===== src/rtl/ps2_key_event_fifo.sv =====
// rtl/ps2_key_event_fifo.sv - PS/2 set-2 byte decoder with repeat filter feeding a FWFT event FIFO
module ps2_key_event_fifo #(
  parameter int DEPTH         = 8,
  parameter int FILTER_REPEAT = 1
) (
  input  logic                     clock,
  input  logic                     reset,
  input  logic                     key_valid,
  input  logic [7:0]               key_data,
  input  logic                     rd_en,
  output logic [9:0]               rd_data,
  output logic                     empty,
  output logic                     full,
  output logic [$clog2(DEPTH):0]   count,
  output logic                     overflow
);

  localparam int AW = $clog2(DEPTH);
  localparam logic [AW:0] FULL_COUNT = DEPTH[AW:0];
  localparam logic [AW:0] ONE = {{AW{1'b0}}, 1'b1};

  typedef enum logic [1:0] {
    IDLE     = 2'd0,
    PRE_E0   = 2'd1,
    PRE_F0   = 2'd2,
    PRE_E0F0 = 2'd3
  } state_t;

  state_t state, state_next;

  logic          ev_valid;
  logic          ev_brk;
  logic          ev_ext;
  logic          lm_valid;
  logic [8:0]    lm_key;
  logic          key_match;
  logic          repeat_drop;
  logic          push;
  logic          do_write;
  logic          do_pop;
  logic [AW-1:0] wr_ptr;
  logic [AW-1:0] rd_ptr;
  logic [9:0]    mem [DEPTH];

  // Decoder state register; prefixes are forgotten on reset.
  always_ff @(posedge clock or posedge reset) begin
    if (reset) state <= IDLE;
    else       state <= state_next;
  end

  // Prefix tracking and event generation; nothing moves unless a byte arrives.
  always_comb begin
    state_next = state;
    ev_valid   = 1'b0;
    ev_brk     = 1'b0;
    ev_ext     = 1'b0;
    if (key_valid) begin
      case (state)
        IDLE: begin
          if (key_data == 8'hE0)      state_next = PRE_E0;
          else if (key_data == 8'hF0) state_next = PRE_F0;
          else if (key_data == 8'h00 || key_data == 8'hFF ||
                   key_data == 8'hAA || key_data == 8'hFA) state_next = IDLE;
          else                        ev_valid = 1'b1;
        end
        PRE_E0: begin
          if (key_data == 8'hF0)      state_next = PRE_E0F0;
          else if (key_data == 8'hE0) state_next = PRE_E0;
          else begin
            ev_valid   = 1'b1;
            ev_ext     = 1'b1;
            state_next = IDLE;
          end
        end
        PRE_F0: begin
          ev_valid   = 1'b1;
          ev_brk     = 1'b1;
          state_next = IDLE;
        end
        PRE_E0F0: begin
          ev_valid   = 1'b1;
          ev_brk     = 1'b1;
          ev_ext     = 1'b1;
          state_next = IDLE;
        end
        default: state_next = IDLE;
      endcase
    end
  end

  // A held key produces repeated makes; only the first one is passed on.
  always_comb begin
    key_match   = lm_valid && ({ev_ext, key_data} == lm_key);
    repeat_drop = (FILTER_REPEAT != 0) && ev_valid && !ev_brk && key_match;
    push        = ev_valid && !repeat_drop;
    do_pop      = rd_en && !empty;
    do_write    = push && (!full || rd_en);
  end

  // Remember the most recent accepted make; its break releases it.
  always_ff @(posedge clock or posedge reset) begin
    if (reset) begin
      lm_valid <= 1'b0;
      lm_key   <= 9'h000;
    end else if (FILTER_REPEAT != 0 && ev_valid) begin
      if (!ev_brk && !repeat_drop) begin
        lm_valid <= 1'b1;
        lm_key   <= {ev_ext, key_data};
      end else if (ev_brk && key_match) begin
        lm_valid <= 1'b0;
      end
    end
  end

  // Storage is not reset; rd_data is masked while empty instead.
  always_ff @(posedge clock) begin
    if (do_write) mem[wr_ptr] <= {ev_brk, ev_ext, key_data};
  end

  // Pointers, occupancy and the sticky drop flag.
  always_ff @(posedge clock or posedge reset) begin
    if (reset) begin
      wr_ptr   <= '0;
      rd_ptr   <= '0;
      count    <= '0;
      overflow <= 1'b0;
    end else begin
      if (do_write) wr_ptr <= wr_ptr + 1'b1;
      if (do_pop)   rd_ptr <= rd_ptr + 1'b1;
      case ({do_write, do_pop})
        2'b10:   count <= count + ONE;
        2'b01:   count <= count - ONE;
        default: count <= count;
      endcase
      if (push && full && !rd_en) overflow <= 1'b1;
    end
  end

  // Status flags and fall-through head of queue.
  always_comb begin
    empty   = (count == '0);
    full    = (count == FULL_COUNT);
    rd_data = empty ? 10'h000 : mem[rd_ptr];
  end

endmodule


===== config.mk =====
export PLATFORM = ihp-sg13g2
export DESIGN_NAME = ps2_key_event_fifo
export DESIGN_NICKNAME = d
export VERILOG_FILES = /design/src/rtl/ps2_key_event_fifo.sv
export SDC_FILE = /design/constraint.sdc
export NUM_CORES = 1
export LEC_CHECK = 0
export BUFFER_PORTS_ARGS = -buffer_cell sg13g2_buf_2
export CORE_MARGIN = 20
export CORE_UTILIZATION = 54
export CTS_CLUSTER_SIZE = 7
export DETAILED_ROUTE_END_ITERATION = 8
export GPL_TIMING_DRIVEN = 0
export PLACE_DENSITY = 0.77
export SLEW_MARGIN = 15
export SYNTH_ARGS = -nofsm -noshare
export SYNTH_HDL_FRONTEND = slang
export SYNTH_SLANG_ARGS = --single-unit

===== constraint.sdc =====
create_clock -name clock -period 1.3 [get_ports clock]
set_input_delay 0.065 -clock clock [delete_from_list [all_inputs] [get_ports clock]]
set_output_delay 0.065 -clock clock [all_outputs]
set_load 0.02 [all_outputs]

===== ihp-sg13g2_excerpts/config.mk =====
# From ihp-sg13g2/config.mk (excerpt)
# The design's config.mk overrides what is set with ?=.
export DONT_USE_CELLS += \
sg13g2_lgcp_1 \
sg13g2_sighold \
sg13g2_slgcp_1 \
sg13g2_dfrbp_2
export IO_PLACER_V ?= Metal2
export IO_PLACER_H ?= Metal3
export CORE_MARGIN ?= 17.5
export PLACE_DENSITY ?= 0.65
export MIN_ROUTING_LAYER    ?= Metal2
export MAX_ROUTING_LAYER    ?= Metal5

===== ihp-sg13g2_excerpts/tech.lef =====
# From ihp-sg13g2/lef/sg13g2_tech.lef (excerpt)
LAYER Metal1
  TYPE ROUTING ;
  DIRECTION HORIZONTAL ;
  PITCH 0.42 ;
  WIDTH 0.16 ;
END Metal1
LAYER Metal2
  TYPE ROUTING ;
  DIRECTION VERTICAL ;
  PITCH 0.48 ;
  WIDTH 0.20 ;
END Metal2
LAYER Metal3
  TYPE ROUTING ;
  DIRECTION HORIZONTAL ;
  PITCH 0.42 ;
  WIDTH 0.20 ;
END Metal3
LAYER Metal4
  TYPE ROUTING ;
  DIRECTION VERTICAL ;
  PITCH 0.48 ;
  WIDTH 0.20 ;
END Metal4
LAYER Metal5
  TYPE ROUTING ;
  DIRECTION HORIZONTAL ;
  PITCH 0.42 ;
  WIDTH 0.20 ;
END Metal5
# From ihp-sg13g2/lef/sg13g2_stdcell.lef (excerpt)
SITE CoreSite
  CLASS CORE ;
  SIZE 0.48 BY 3.78 ;
END CoreSite

===== ihp-sg13g2_excerpts/setRC.tcl =====
# From ihp-sg13g2/setRC.tcl (excerpt)
# Resistance in kohm and capacitance in pF, per um of wire. Final timing uses extracted values instead.
set_layer_rc -layer Metal2 -resistance 2.53519E-03 -capacitance 1.69121E-04
set_layer_rc -layer Metal3 -resistance 1.54329E-03 -capacitance 1.82832E-04
set_layer_rc -layer Metal4 -resistance 6.31424E-04 -capacitance 1.66454E-04
set_layer_rc -layer Metal5 -resistance 6.84051E-04 -capacitance 8.57431E-05
set_wire_rc -signal -resistance 2.07259E-03 -capacitance 1.73072E-04
set_wire_rc -clock -resistance 2.48603E-03 -capacitance 1.44812E-04

===== ihp-sg13g2_excerpts/cells.lib =====
/* Excerpt of the cell library that the flow read, with its values unchanged. Cells: for some kinds
   of gate, the type with the most instances after synthesis (run 1). It also covers part of the
   worst setup path after layout (run 1). Delay tables are given for some arcs of that path, cut to
   the rows and columns near its slews and loads. Of an arc's conditions, only those that set its
   delay on the path are kept. Other cells, attributes and tables are omitted. */
/* ihp-sg13g2/lib/sg13g2_stdcell_typ_1p20V_25C.lib */
library (sg13g2_stdcell_typ_1p20V_25C) {
  delay_model : table_lookup;
  capacitive_load_unit (1,pf);
  leakage_power_unit : "1pW";
  time_unit : "1ns";
  voltage_unit : "1V";
  nom_temperature : 25;
  nom_voltage : 1.2;
  operating_conditions (sg13g2_stdcell_typ_1p20V_25C) {
    process : 1;
    temperature : 25;
    voltage : 1.2;
  }
  lu_table_template (TIMING_DELAY_7x7ds1) {
    variable_1 : input_net_transition;
    variable_2 : total_output_net_capacitance;
  }
  cell (sg13g2_a21o_2) {
    area : 14.5152;
    pin (X) {
      direction : "output";
      function : "((A1*A2)+B1)";
      max_capacitance : 0.6;
      timing () {
        related_pin : "A1";
        timing_sense : positive_unate;
        timing_type : combinational;
        when : "!B1";
        cell_fall (TIMING_DELAY_7x7ds1) {
          index_1 ("0.0966, 0.174");
          index_2 ("0.001, 0.0468");
          values ( \
            "0.146876, 0.22352", \
            "0.169711, 0.247857" \
          );
        }
      }
    }
    pin (A1) {
      direction : "input";
      capacitance : 0.00289873;
    }
    pin (A2) {
      direction : "input";
      capacitance : 0.00289238;
    }
    pin (B1) {
      direction : "input";
      capacitance : 0.00274853;
    }
  }
  cell (sg13g2_a21oi_1) {
    area : 9.072;
    cell_leakage_power : 114.477;
    pin (Y) {
      direction : "output";
      function : "!((A1*A2)+B1)";
      max_capacitance : 0.3;
    }
    pin (A1) {
      direction : "input";
      capacitance : 0.00301392;
    }
    pin (A2) {
      direction : "input";
      capacitance : 0.00304949;
    }
    pin (B1) {
      direction : "input";
      capacitance : 0.00287829;
    }
  }
  cell (sg13g2_buf_8) {
    area : 23.5872;
    pin (X) {
      direction : "output";
      function : "A";
      max_capacitance : 2.4;
      timing () {
        related_pin : "A";
        timing_sense : positive_unate;
        timing_type : combinational;
        cell_fall (TIMING_DELAY_7x7ds1) {
          index_1 ("0.0186, 0.0966, 0.174");
          index_2 ("0.001, 0.1872");
          values ( \
            "0.0630408, 0.128584", \
            "0.100198, 0.166951", \
            "0.124937, 0.193854" \
          );
        }
      }
    }
    pin (A) {
      direction : "input";
      capacitance : 0.00856578;
    }
  }
  cell (sg13g2_dfrbpq_1) {
    area : 48.9888;
    cell_leakage_power : 510.516;
    pin (Q) {
      direction : "output";
      function : "IQ";
      max_capacitance : 0.3;
    }
    pin (CLK) {
      direction : "input";
      capacitance : 0.00276968;
    }
    pin (D) {
      direction : "input";
      capacitance : 0.00141962;
    }
    pin (RESET_B) {
      direction : "input";
      capacitance : 0.00508666;
    }
    ff (IQ,IQN) {
      clear : "RESET_B'";
      clocked_on : "CLK";
      next_state : "D";
    }
  }
  cell (sg13g2_mux2_1) {
    area : 18.144;
    cell_leakage_power : 246.339;
    pin (X) {
      direction : "output";
      function : "(!S*A0)+(S*A1)";
      max_capacitance : 0.3;
      timing () {
        related_pin : "S";
        timing_sense : negative_unate;
        timing_type : combinational;
        when : "(A0 * !A1)";
        cell_fall (TIMING_DELAY_7x7ds1) {
          index_1 ("0.0186, 0.0966, 0.174");
          index_2 ("0.001, 0.0234");
          values ( \
            "0.138607, 0.204684", \
            "0.171992, 0.237997", \
            "0.193266, 0.259153" \
          );
        }
      }
    }
    pin (A0) {
      direction : "input";
      capacitance : 0.00278055;
    }
    pin (A1) {
      direction : "input";
      capacitance : 0.00288461;
    }
    pin (S) {
      direction : "input";
      capacitance : 0.00505031;
    }
  }
  cell (sg13g2_nand4_1) {
    area : 10.8864;
    pin (Y) {
      direction : "output";
      function : "!(A*B*C*D)";
      max_capacitance : 0.3;
      timing () {
        related_pin : "C";
        timing_sense : negative_unate;
        timing_type : combinational;
        cell_fall (TIMING_DELAY_7x7ds1) {
          index_1 ("0.0186, 0.0966");
          index_2 ("0.001, 0.0234");
          values ( \
            "0.0791897, 0.257114", \
            "0.10484, 0.287102" \
          );
        }
      }
    }
    pin (A) {
      direction : "input";
      capacitance : 0.00287103;
    }
    pin (B) {
      direction : "input";
      capacitance : 0.00301034;
    }
    pin (C) {
      direction : "input";
      capacitance : 0.00302907;
    }
    pin (D) {
      direction : "input";
      capacitance : 0.00299934;
    }
  }
  cell (sg13g2_nor4_2) {
    area : 21.7728;
    pin (Y) {
      direction : "output";
      function : "!(A+B+C+D)";
      max_capacitance : 0.6;
      timing () {
        related_pin : "D";
        timing_sense : negative_unate;
        timing_type : combinational;
        cell_rise (TIMING_DELAY_7x7ds1) {
          index_1 ("0.0186, 0.0966, 0.174");
          index_2 ("0.001, 0.0468");
          values ( \
            "0.0622659, 0.339914", \
            "0.0865372, 0.365531", \
            "0.10441, 0.392836" \
          );
        }
      }
    }
    pin (A) {
      direction : "input";
      capacitance : 0.00575888;
    }
    pin (B) {
      direction : "input";
      capacitance : 0.00571716;
    }
    pin (C) {
      direction : "input";
      capacitance : 0.00567206;
    }
    pin (D) {
      direction : "input";
      capacitance : 0.00553397;
    }
  }
  cell (sg13g2_xnor2_1) {
    area : 14.5152;
    pin (Y) {
      direction : "output";
      function : "!(A^B)";
      max_capacitance : 0.3;
      timing () {
        related_pin : "B";
        timing_sense : positive_unate;
        timing_type : combinational;
        when : "A";
        cell_rise (TIMING_DELAY_7x7ds1) {
          index_1 ("0.0186, 0.0966");
          index_2 ("0.001, 0.0234, 0.039");
          values ( \
            "0.0680719, 0.134896, 0.177704", \
            "0.100331, 0.168662, 0.211868" \
          );
        }
      }
    }
    pin (A) {
      direction : "input";
      capacitance : 0.00562179;
    }
    pin (B) {
      direction : "input";
      capacitance : 0.00508831;
    }
  }
}

---- Cells and area after synthesis (run 1), for the excerpt's cell types ----
cells by type
  cell              count  area of all instances (sq um)
  dfrbpq_1          103    5045.8
  mux2_1            89     1614.8
  a21oi_1           19     172.4
  xnor2_1           14     203.2
  buf_8             7      165.1
  nand4_1           7      76.2
  nor4_2            3      65.3
  a21o_2            1      14.5
  other types (28)  151    1948.6
  all cells         394    9306.0

---- Slew, load and delay along the final worst setup path (run 1) ----
With extracted wires. A load is pins plus wire; the timer also models wire resistance, so a delay can differ from the table's value at that load.
start of the path
  path kind ............................... reg-to-reg
  clock arrival at the launching flip-flop .. 0.3366 ns
arcs
  cell      pins    transitions  wire delay to the input (ns)  slew at the input (ns)  fanout  load (pF)  arc delay (ns)  arrival at the output (ns)
  dfrbpq_2  CLK->Q  rise->rise   0.0000                        0.0371                  2       0.0122     0.1939          0.5305
  xnor2_1   B->Y    rise->rise   0.0002                        0.0386                  1       0.0062     0.0918          0.6225
  nand4_1   C->Y    rise->fall   0.0001                        0.0807                  1       0.0076     0.1530          0.7755
  nor4_2    D->Y    fall->rise   0.0001                        0.1198                  1       0.0085     0.1382          0.9138
  nand3b_1  C->Y    rise->fall   0.0001                        0.1394                  4       0.0178     0.2044          1.1183
  a21o_2    A1->X   fall->fall   0.0002                        0.1730                  2       0.0172     0.1970          1.3156
  buf_8     A->X    fall->fall   0.0002                        0.0521                  3       0.0291     0.0889          1.4046
  nand4_1   A->Y    fall->rise   0.0001                        0.0269                  1       0.0120     0.0621          1.4668
  buf_8     A->X    rise->rise   0.0002                        0.0907                  2       0.0414     0.1065          1.5734
  buf_16    A->X    rise->rise   0.0010                        0.0357                  8       0.0813     0.0787          1.6531
  mux2_1    S->X    rise->fall   0.0045                        0.0342                  1       0.0047     0.1562          1.8138
at the end point
  arrival ................................. 1.8138 ns
  data required time ...................... 1.5245 ns
  path slack .............................. -0.2893 ns

==> metrics, run 1 <==
Critical Path RT approximately 1500 ps; DR WL/cell roughly 31 um; post-synthesis mux area share 0.2554; pins over their fanout limit 1; Buffers on Ports 27; register area share after synthesis 0.5422; RSZ-0062 raised after global routing true; Die Wd between 150 and 200 um; maximum VDD drop between 15 and 20 mV; vias in the first global route approximately 3800; Pins Over Slew Limit 0; endpoints failing hold 0; die area roughly 0.03 mm^2; I/O Pins 29; TritonCTS clock tree built; syn avg cell area roughly 24 um^2; crit path from lm_key[1]; Overflow after GRT 0; GPL Wtd Cong approximately 0.5; Initial Util 0.5526; tap cells 0; Seq pwr share 0.495; Clk Latency, worst-skew pair roughly 340 ps; DRC 0; Bufs on Longest Clock Path 2; share of cells above drive strength 1 0.2314; final worst setup slack -289.3 ps; Nets just under 600; via-per-instance ratio roughly 6; Crit. End Element register; WL final approximately 18000 um; CP max-delay cell nand3b_1; row count 34; pre-CTS worst setup slack -894.6 ps; crit-path max cell delay ~200 ps; PD cells between 1000 and 1500 mW/mm^2; critical path startpoint category register; largest net degree at the start of global routing 17; crit path cell chain xnor2_1 -> nand4_1 -> nor4_2 -> nand3b_1 -> a21o_2 -> buf_8 -> nand4_1 -> buf_8 -> buf_16 -> mux2_1; flops & latches, synth around 100; part of the power in combinational logic 0.375; H-tree depth 4; library cells used by synthesis 36; Worst Reg2Reg Path Length in Cells 10; global-route wire length before repair 27370 um; area grow syn2layout 30.08%; CTS clk-pin slew, worst paths ~40 ps; Pre-antenna DRT Iters 4; status finished, violations left; LEAKAGE between 400 and 500 nW; Sw Ratio 0.2396; area of the multi-input gates between 0.003 and 0.004 mm^2; post-synthesis xor/xnor area fraction 0.02496; GRT Overall Usage 0.08569; Tmin final between 1500 and 2000 ps; switching power approximately 3.2 mW; Setup crit end mem[2][2]; Register Area 0.005062 mm^2; most frequent cells in the layout dfrbpq_1 (94), mux2_1 (89), tiehi (80); initial antenna violation count 0; DRT iter0 DRCs about 170; placed wire-length estimate between 10000 and 15000 um; area of the core 0.01684 mm^2; Post-Layout Cell Count 579; Rel. slew slack 0.9016; R2R Setup Slk -290 ps; P_int between 10 and 15 mW; skew final around 3.4 ps; commonest non-fill, non-tap cell in the layout dfrbpq_1; clk sinks around 100; n_diodes 0; Critical R2R Capture mem[2][2]; crit-path max FO 8; share of the clock period used by the worst path 1.223; worst-margin pin slew between 200 and 250 ps; synthesized area 0.009306 mm^2; DRT antenna net count 0; via count roughly 3500; synthesized-area fraction occupied by and/or/nand/nor cells 0.08696; complex-gate fraction of the synthesized area 0.03782; CTS buffer count 17; WS Path Type register to register; hold_ws 39.10 ps; failing checks max-fanout violations, negative setup slack; Data arrival, critical path approximately 1800 ps; Die Ht around 170 um; Hold WC Path Type input port to register; cells after synthesis a little under 400; Max-Cap Viols 0; Peak Freq ~630 MHz; Root Buffer buf_4; Filler Cells Inserted 648; part of the power in the clock network 0.130; RR Startpoint lm_key[1]; Placed Instances 532; final setup violation count 100; synth warn 1; largest family of logic cells by synthesized area multiplexers
-- timing repair --
item	CTS	global route
pin swaps	15	16
setup buffers	25	5
setup endpoints to repair	108	109
hold buffers	1	0
resized for setup	102	33
hold endpoints to repair	1	0
-- registers in the layout, indices dropped and copies added, names as in the netlist --
name / cells
mem: 80
count: 4
lm_valid: 1
state: 2
overflow: 1
wr_ptr: 3
rd_ptr: 3
lm_key: 9
-- Yosys cell counts --
library cell | instances | area, um^2
and3_1 | 2 | 25.40
a221oi_1 | 4 | 58.06
nand2_1 | 18 | 130.6
nand4_1 | 7 | 76.20
and3_2 | 2 | 25.40
nand3_1 | 7 | 63.50
nor3_2 | 1 | 16.33
and4_1 | 1 | 14.52
or4_1 | 2 | 29.03
buf_8 | 7 | 165.1
nand3b_1 | 2 | 25.40
nand2b_1 | 11 | 99.79
xnor2_1 | 14 | 203.2
inv_1 | 13 | 70.76
nor4_1 | 6 | 65.32
nor4_2 | 3 | 65.32
nor3_1 | 3 | 27.22
and2_1 | 3 | 27.22
o21ai_1 | 5 | 45.36
buf_4 | 5 | 72.58
a22oi_1 | 2 | 21.70
xor2_1 | 2 | 29.03
a21oi_1 | 19 | 172.4
nor2b_1 | 2 | 18.14
tiehi | 1 | 7.258
mux2_1 | 89 | 1615
a21o_2 | 1 | 14.52
buf_2 | 4 | 36.29
dfrbpq_1 | 103 | 5046
nor2_1 | 11 | 79.83
or2_1 | 1 | 9.072
a21oi_2 | 1 | 14.52
buf_1 | 19 | 137.9
nor2_2 | 1 | 10.89
a21o_1 | 2 | 25.40
mux4_1 | 20 | 762.0
-- layout make-up --
class,instances,share of cell area
multi-input cells,242,0.3194
tie cells,80,0.04796
clock inverters,9,0.004047
repair buffers,86,0.1368
flip-flops and latches,103,0.4182
plain buffers,29,0.03492
inverters,13,0.006295
clock buffers,17,0.03237
-- critical path: cells and delay by family, from the launching register on --
kind | cells | cell delay [ps]
flops | 1 | 190
simple gates | 4 | 550
buf+inv | 3 | 280
xor+xnor | 1 | 90
compound gates | 1 | 200
mux | 1 | 160
-- power groups by stage --
stage,Clock (mW),Combinational [mW],Sequential [mW]
floorplan,0,2.84,6.42
CTS,1.77,4.39,6.58
global placement,0,3.60,6.51
finish,1.74,5.00,6.61
detailed placement,0,3.78,6.57
global route,1.88,5.29,6.70
-- cell families after synthesis --
family          after synthesis
flops                       103
simple gates                 83
mux                         109
other cells                   1
compound gates               34
buf+inv                      48
xor+xnor                     16
-- stage by stage --
step                TNS [ps]  utilization  power (mW)  area, um^2
global placement      -24550       0.6035       10.11       10160
detailed placement    -63180       0.6173       10.35       10400
finish                -21280       0.7188       13.35       12110
CTS                   -23770       0.6981       12.74       11760
global route          -31590       0.7188       13.86       12110
floorplan              -2864            -       9.260        9919
-- routing by layer --
metal,up-vias,part of all wire,wire length (um),track usage
Metal1,1805,-,-,-
Metal2,1657,0.51,9181,0.2096
Metal3,87,0.46,8225,0.1385
Metal4,0,0.035,637,0.003147
Metal5,-,0,0,0
-- worst min-delay path by stage --
stage	startpoint	endpoint	depth (start not counted)
final	key_data[5]	mem[7][5]	3
after global placement	key_valid	state[1]	2
after floorplan	key_valid	state[1]	1
after global routing	key_data[5]	mem[7][5]	3
after detailed placement	key_valid	state[1]	2
after CTS	key_data[5]	mem[7][5]	3
Power figures use the tool's default switching activity.
==> inputs of run 2 (changes only) <==
--- a/config.mk
+++ b/config.mk
@@ -7,11 +7,12 @@
 export LEC_CHECK = 0
 export BUFFER_PORTS_ARGS = -buffer_cell sg13g2_buf_2
 export CORE_MARGIN = 20
-export CORE_UTILIZATION = 54
+export CORE_UTILIZATION = 55
+export CTS_BUF_LIST = sg13g2_buf_8
 export CTS_CLUSTER_SIZE = 7
 export DETAILED_ROUTE_END_ITERATION = 8
 export GPL_TIMING_DRIVEN = 0
-export PLACE_DENSITY = 0.77
+export PLACE_DENSITY = 0.79
 export SLEW_MARGIN = 15
 export SYNTH_ARGS = -nofsm -noshare
 export SYNTH_HDL_FRONTEND = slang
==> metrics, run 2 (synthesis results as in run 1) <==
status finished, violations left (unchanged); failing checks max-fanout violations, negative setup slack (unchanged); Pins Over Slew Limit 0 (unchanged); GPL Wtd Cong 0.5088 (was 0.4990); crit-path max FO 8 (unchanged); H-tree depth 4 (unchanged); DRC 0 (unchanged); share of cells above drive strength 1 0.2262 (was 0.2314); vias in the first global route 3890 (was 3833); DRT antenna net count 0 (unchanged); Metal4 usage 0 (was 0.003147); RSZ-0062 raised after global routing true (unchanged); via count 3586 (was 3549); RR Startpoint lm_key[6] (was lm_key[1]); I/O Pins 29 (unchanged); global-route wire length before repair 27040 um (was 27370 um); endpoints failing hold 0 (unchanged); commonest non-fill, non-tap cell in the layout dfrbpq_1 (unchanged); final worst setup slack -226.3 ps (was -289.3 ps); skew final 6.379 ps (was 3.370 ps); CP delay by family, top simple AND/OR/NAND/NOR gates (unchanged); Initial Util 0.5756 (was 0.5526); via-per-instance ratio 6.099 (was 6.130); Root Buffer buf_8 (was buf_4); Overflow after GRT 0 (unchanged); WS Path Type register to register (unchanged); Nets 593 (was 584); Area after DPL 0.01040 mm^2 (unchanged); PD cells 1068 mW/mm^2 (was 1103 mW/mm^2); LEAKAGE 380.0 nW (was 415.7 nW); DRT iter0 DRCs 202 (was 167); Filler Cells Inserted 616 (was 648); Tmin final 1526 ps (was 1589 ps); Rel. slew slack 0.8936 (was 0.9016); CP bufs+invs 3 (unchanged); critical path startpoint category register (unchanged); GRT busiest layer Metal2 (unchanged); pins over their fanout limit 1 (unchanged); Largest regs mem: 80 flops, lm_key: 9 flops, count: 4 flops (unchanged); worst-margin pin slew 266.7 ps (was 246.7 ps); Register Area 0.005068 mm^2 (was 0.005062 mm^2); initial antenna violation count 0 (unchanged); DR WL/cell 30.45 um (was 31.16 um); share of the clock period used by the worst path 1.174 (was 1.223); area grow syn2layout 27.45% (was 30.08%); Clk Latency, worst-skew pair 230 ps (was 340 ps); Metal3 usage 0.1378 (was 0.1385); Die Wd 170.1 um (was 171.3 um); CP Depth 10 (unchanged); placed wire-length estimate 12680 um (was 13130 um); clk sinks 103 (unchanged); Bufs on Longest Clock Path 2 (unchanged); Worst Reg2Reg Path Length in Cells 10 (unchanged); GRT Overall Usage 0.08413 (was 0.08569); Buffers on Ports 27 (unchanged); crit-path max cell delay 190 ps (was 200 ps); Peak Freq 655.2 MHz (was 629.2 MHz); final setup violation count 95 (was 100); Max-Cap Viols 0 (unchanged); CTS buffer count 17 (unchanged); Critical R2R Capture mem[2][9] (was mem[2][2]); crit path cell chain xnor2_1 -> nand4_1 -> nor4_2 -> nand3b_1 -> a21o_2 -> buf_8 -> nand4_1 -> buf_8 -> buf_16 -> mux2_1 (unchanged); area of the core 0.01617 mm^2 (was 0.01684 mm^2); Post-Layout Inst Area 0.01186 mm^2 (was 0.01211 mm^2); TritonCTS clock tree built (unchanged); most frequent cells in the layout dfrbpq_1 (91), mux2_1 (89), tiehi (80) (was dfrbpq_1 (94), mux2_1 (89), tiehi (80)); n_diodes 0 (unchanged); crit path from lm_key[6] (was lm_key[1]); CP max-delay cell dfrbpq_2 (was nand3b_1); Critical Path RT 1410 ps (was 1520 ps); area of the multi-input gates 0.003841 mm^2 (was 0.003866 mm^2); R2R Setup Slk -230 ps (was -290 ps); Largest register FFs 80 (unchanged); Die Ht 170.1 um (was 171.3 um); CTS clk-pin slew, worst paths 30 ps (was 40 ps); pre-CTS worst setup slack -878.4 ps (was -894.6 ps); GRT Metal2 Usage 0.2065 (was 0.2096); most flop-heavy register mem (unchanged); Pre-antenna DRT Iters 4 (unchanged); tap cells 0 (unchanged); Hold WC Path Type input port to register (unchanged); Data arrival, critical path 1640 ps (was 1810 ps); Setup crit end mem[2][9] (was mem[2][2]); die area 0.02893 mm^2 (was 0.02934 mm^2); row count 33 (was 34); maximum VDD drop 10.15 mV (was 15.90 mV); Crit. End Element register (unchanged); WL final 17900 um (was 18040 um); largest net degree at the start of global routing 17 (unchanged)
## run 2: layout make-up
class,instances,area share
inverter,13,0.006578
multi-input combinational,242,0.3238
timing repair buffer,96,0.1219
clock inverter,9,0.004130
sequential,103,0.4273
clock buffer,17,0.03381
tie,80,0.04895
buffer,28,0.03350
## run 2: through the flow
stage	hold WS [ps]	power, mW	setup TNS [ps]	util	instances
4_1_cts	137.2	12.48	-20590	0.7137	575
2_1_floorplan	138.8	9.260	-2864	-	473
6_report	147.0	12.66	-17750	0.7337	588
5_1_grt	152.8	13.16	-27190	0.7337	588
3_3_place_gp	231.4	10.11	-24530	0.6287	500
3_5_place_dp	230.9	10.32	-58710	0.6431	532
## run 2: worst register-to-register path, stage delays in order, from the launching register on
cell and delay [ps]:
dfrbpq_2 190, xnor2_1 90, nand4_1 140, nor4_2 130
nand3b_1 180, a21o_2 180, buf_8 90, nand4_1 60
buf_8 100, buf_16 80, mux2_1 160
## run 2: timing repair
item                       in CTS  in global routing
hold endpoints to repair        1                  0
cloned                          0                  0
pin swaps                      12                 16
setup endpoints to repair     109                107
hold buffers                    1                  0
gates resized for setup        81                 40
setup buffers                  20                 18
## run 2: worst min-delay path by stage
stage | start | end | slack (ps) | depth (start not counted)
final | rd_en | count[0] | 150 | 3
after global routing | rd_en | count[0] | 150 | 3
after CTS | rd_en | count[0] | 140 | 3
after detailed placement | key_valid | state[1] | 230 | 2
after global placement | key_valid | state[1] | 230 | 2
after floorplan | key_valid | state[1] | 140 | 1
## run 2: power by group
group          switching [mW]  total [mW]  internal (mW)
clock network           0.782        1.76          0.975
registers               0.545        6.63           6.09
logic                    1.73        4.27           2.54
total                    3.06        12.7           9.61
## run 2: per-layer routing
layer	share of wire	wire, um
Metal3	0.45	8070
Metal2	0.52	9263
Metal4	0.032	570
Metal5	0	0
==> inputs of run 3 (changes only) <==
--- a/config.mk
+++ b/config.mk
@@ -13,6 +13,7 @@
 export DETAILED_ROUTE_END_ITERATION = 8
 export GPL_TIMING_DRIVEN = 0
 export PLACE_DENSITY = 0.79
+export REMOVE_ABC_BUFFERS = 1
 export SLEW_MARGIN = 15
 export SYNTH_ARGS = -nofsm -noshare
 export SYNTH_HDL_FRONTEND = slang
==> metrics, run 3 (synthesis results as in run 1) <==
die area 0.02893 mm^2 (unchanged); largest net degree at the start of global routing 17 (unchanged); I/O Pins 29 (unchanged); pins over their fanout limit 1 (unchanged); failing checks max-fanout violations, negative setup slack (unchanged); Clk Latency, worst-skew pair 230 ps (about the same); H-tree depth 4 (unchanged); Initial Util 0.5756 (unchanged); Overflow after GRT 0 (unchanged); WL final 18030 um (was 17900 um); CTS buffer count 17 (unchanged); Post-Layout Inst Area 0.01126 mm^2 (was 0.01186 mm^2); crit path from lm_key[6] (unchanged); Critical Path RT 1410 ps (about the same); Max-Cap Viols 0 (unchanged); RSZ-0062 raised after global routing true (unchanged); skew final 4.748 ps (was 6.379 ps); CTS clk-pin slew, worst paths 30 ps (about the same); share of the clock period used by the worst path 1.242 (was 1.174); WS Path Type register to register (unchanged); LEAKAGE 397.1 nW (was 380.0 nW); DRT iter0 DRCs 249 (was 202); TritonCTS clock tree built (unchanged); global-route wire length before repair 26880 um (was 27040 um); via-per-instance ratio 6.268 (was 6.099); Pre-antenna DRT Iters 4 (unchanged); via count 3554 (was 3586); Hold WC Path Type input port to register (unchanged); RR Startpoint lm_key[6] (unchanged); most frequent cells in the layout dfrbpq_1 (93), mux2_1 (89), tiehi (80) (was dfrbpq_1 (91), mux2_1 (89), tiehi (80)); Power Total 12.28 mW (was 12.66 mW); placed wire-length estimate 13080 um (was 12680 um); Die Wd 170.1 um (unchanged); Largest register FFs 80 (unchanged); Tmin final 1614 ps (was 1526 ps); commonest non-fill, non-tap cell in the layout dfrbpq_1 (unchanged); DRC 0 (unchanged); tap cells 0 (unchanged); final setup violation count 98 (was 95); row count 33 (unchanged); area grow syn2layout 21.00% (was 27.45%); Data arrival, critical path 1720 ps (was 1640 ps); final worst setup slack -314.5 ps (was -226.3 ps); most flop-heavy register mem (unchanged); Buffers on Ports 28 (was 27); maximum VDD drop 8.580 mV (was 10.15 mV); share of cells above drive strength 1 0.2134 (was 0.2262); DRT antenna net count 0 (unchanged); Rel. slew slack 0.9014 (was 0.8936); Bufs on Longest Clock Path 2 (unchanged); origin of the worst min-delay path key_valid (was rd_en); critical path startpoint category register (unchanged); area of the core 0.01617 mm^2 (unchanged); clk sinks 103 (unchanged); Area after DPL 0.01007 mm^2 (was 0.01040 mm^2); n_diodes 0 (unchanged); Crit. End Element register (unchanged); Peak Freq 619.4 MHz (was 655.2 MHz); Pins Over Slew Limit 0 (unchanged); status finished, violations left (unchanged); hold buffer count at cts 0 (was 1); vias in the first global route 3731 (was 3890); Die Ht 170.1 um (unchanged); worst-margin pin slew 247.2 ps (was 266.7 ps); crit-path max FO 8 (unchanged); initial antenna violation count 0 (unchanged); Largest regs mem: 80 flops, lm_key: 9 flops, count: 4 flops (unchanged); GPL Wtd Cong 0.4901 (was 0.5088); PD cells 1090 mW/mm^2 (was 1068 mW/mm^2); Nets 572 (was 593); endpoints failing hold 0 (unchanged); Root Buffer buf_8 (unchanged); GRT Overall Usage 0.08538 (was 0.08413); DR WL/cell 31.79 um (was 30.45 um); hold_ws 32.34 ps (was 147.0 ps)
## run 3: final timing paths
path,to,slack (ps),cells after the start
worst min register to register,overflow,290,1
max in group asynchronous,overflow,770,4
min in group asynchronous,rd_ptr[1],220,3
worst max register to register,mem[0][4],-310,9
worst min-delay path,state[1],30,2
worst max-delay path,mem[0][4],-310,9
## run 3: stage by stage
step / utilization / instances / setup WS, ps / TNS [ps]
after detailed placement: 0.6229 / 514 / -1014 / -80220
after floorplan: - / 438 / -397.0 / -22470
after global placement: 0.6013 / 466 / -1007 / -82460
after global routing: 0.6965 / 567 / -352.6 / -29100
final: 0.6965 / 567 / -314.5 / -24350
after CTS: 0.6781 / 556 / -315.2 / -21630
## run 3: area by class of cell
cell class,instances,area (um^2)
Clock inverter,9,48.99
Inverter,13,81.65
Tie cell,80,580.6
Multi-Input combinational cell,242,3825
Timing Repair Buffer,103,1259
Fill cell,661,4906
Clock buffer,17,401.0
Sequential cell,103,5064
## run 3: worst max-delay path, cell delays in order (launching register included)
cell and delay, ps:
dfrbpq_1 200, xnor2_1 110, nand4_1 160, nor4_2 130, nand3b_1 190, a21oi_2 160, buf_8 120, or4_1 130
buf_8 120, mux2_1 170
## run 3: power by group
| part | internal [mW] | switching [mW] |
|---|---|---|
| registers | 6.08 | 0.603 |
| logic | 2.25 | 1.59 |
| clock network | 0.974 | 0.782 |
| total | 9.31 | 2.97 |
## run 3: layer usage
| metal | GRT usage | routed length (um) | up-vias |
|---|---|---|---|
| Metal1 | - | - | 1778 |
| Metal2 | 0.2160 | 9822 | 1693 |
| Metal3 | 0.1344 | 7729 | 83 |
| Metal4 | 0.0006358 | 476 | 0 |
| Metal5 | 0 | 0 | - |
## run 3: what timing repair did
action                     CTS  global route
setup endpoints to repair  112           108
resized for setup           66            43
pin swaps                   14            14
setup buffers               18            14
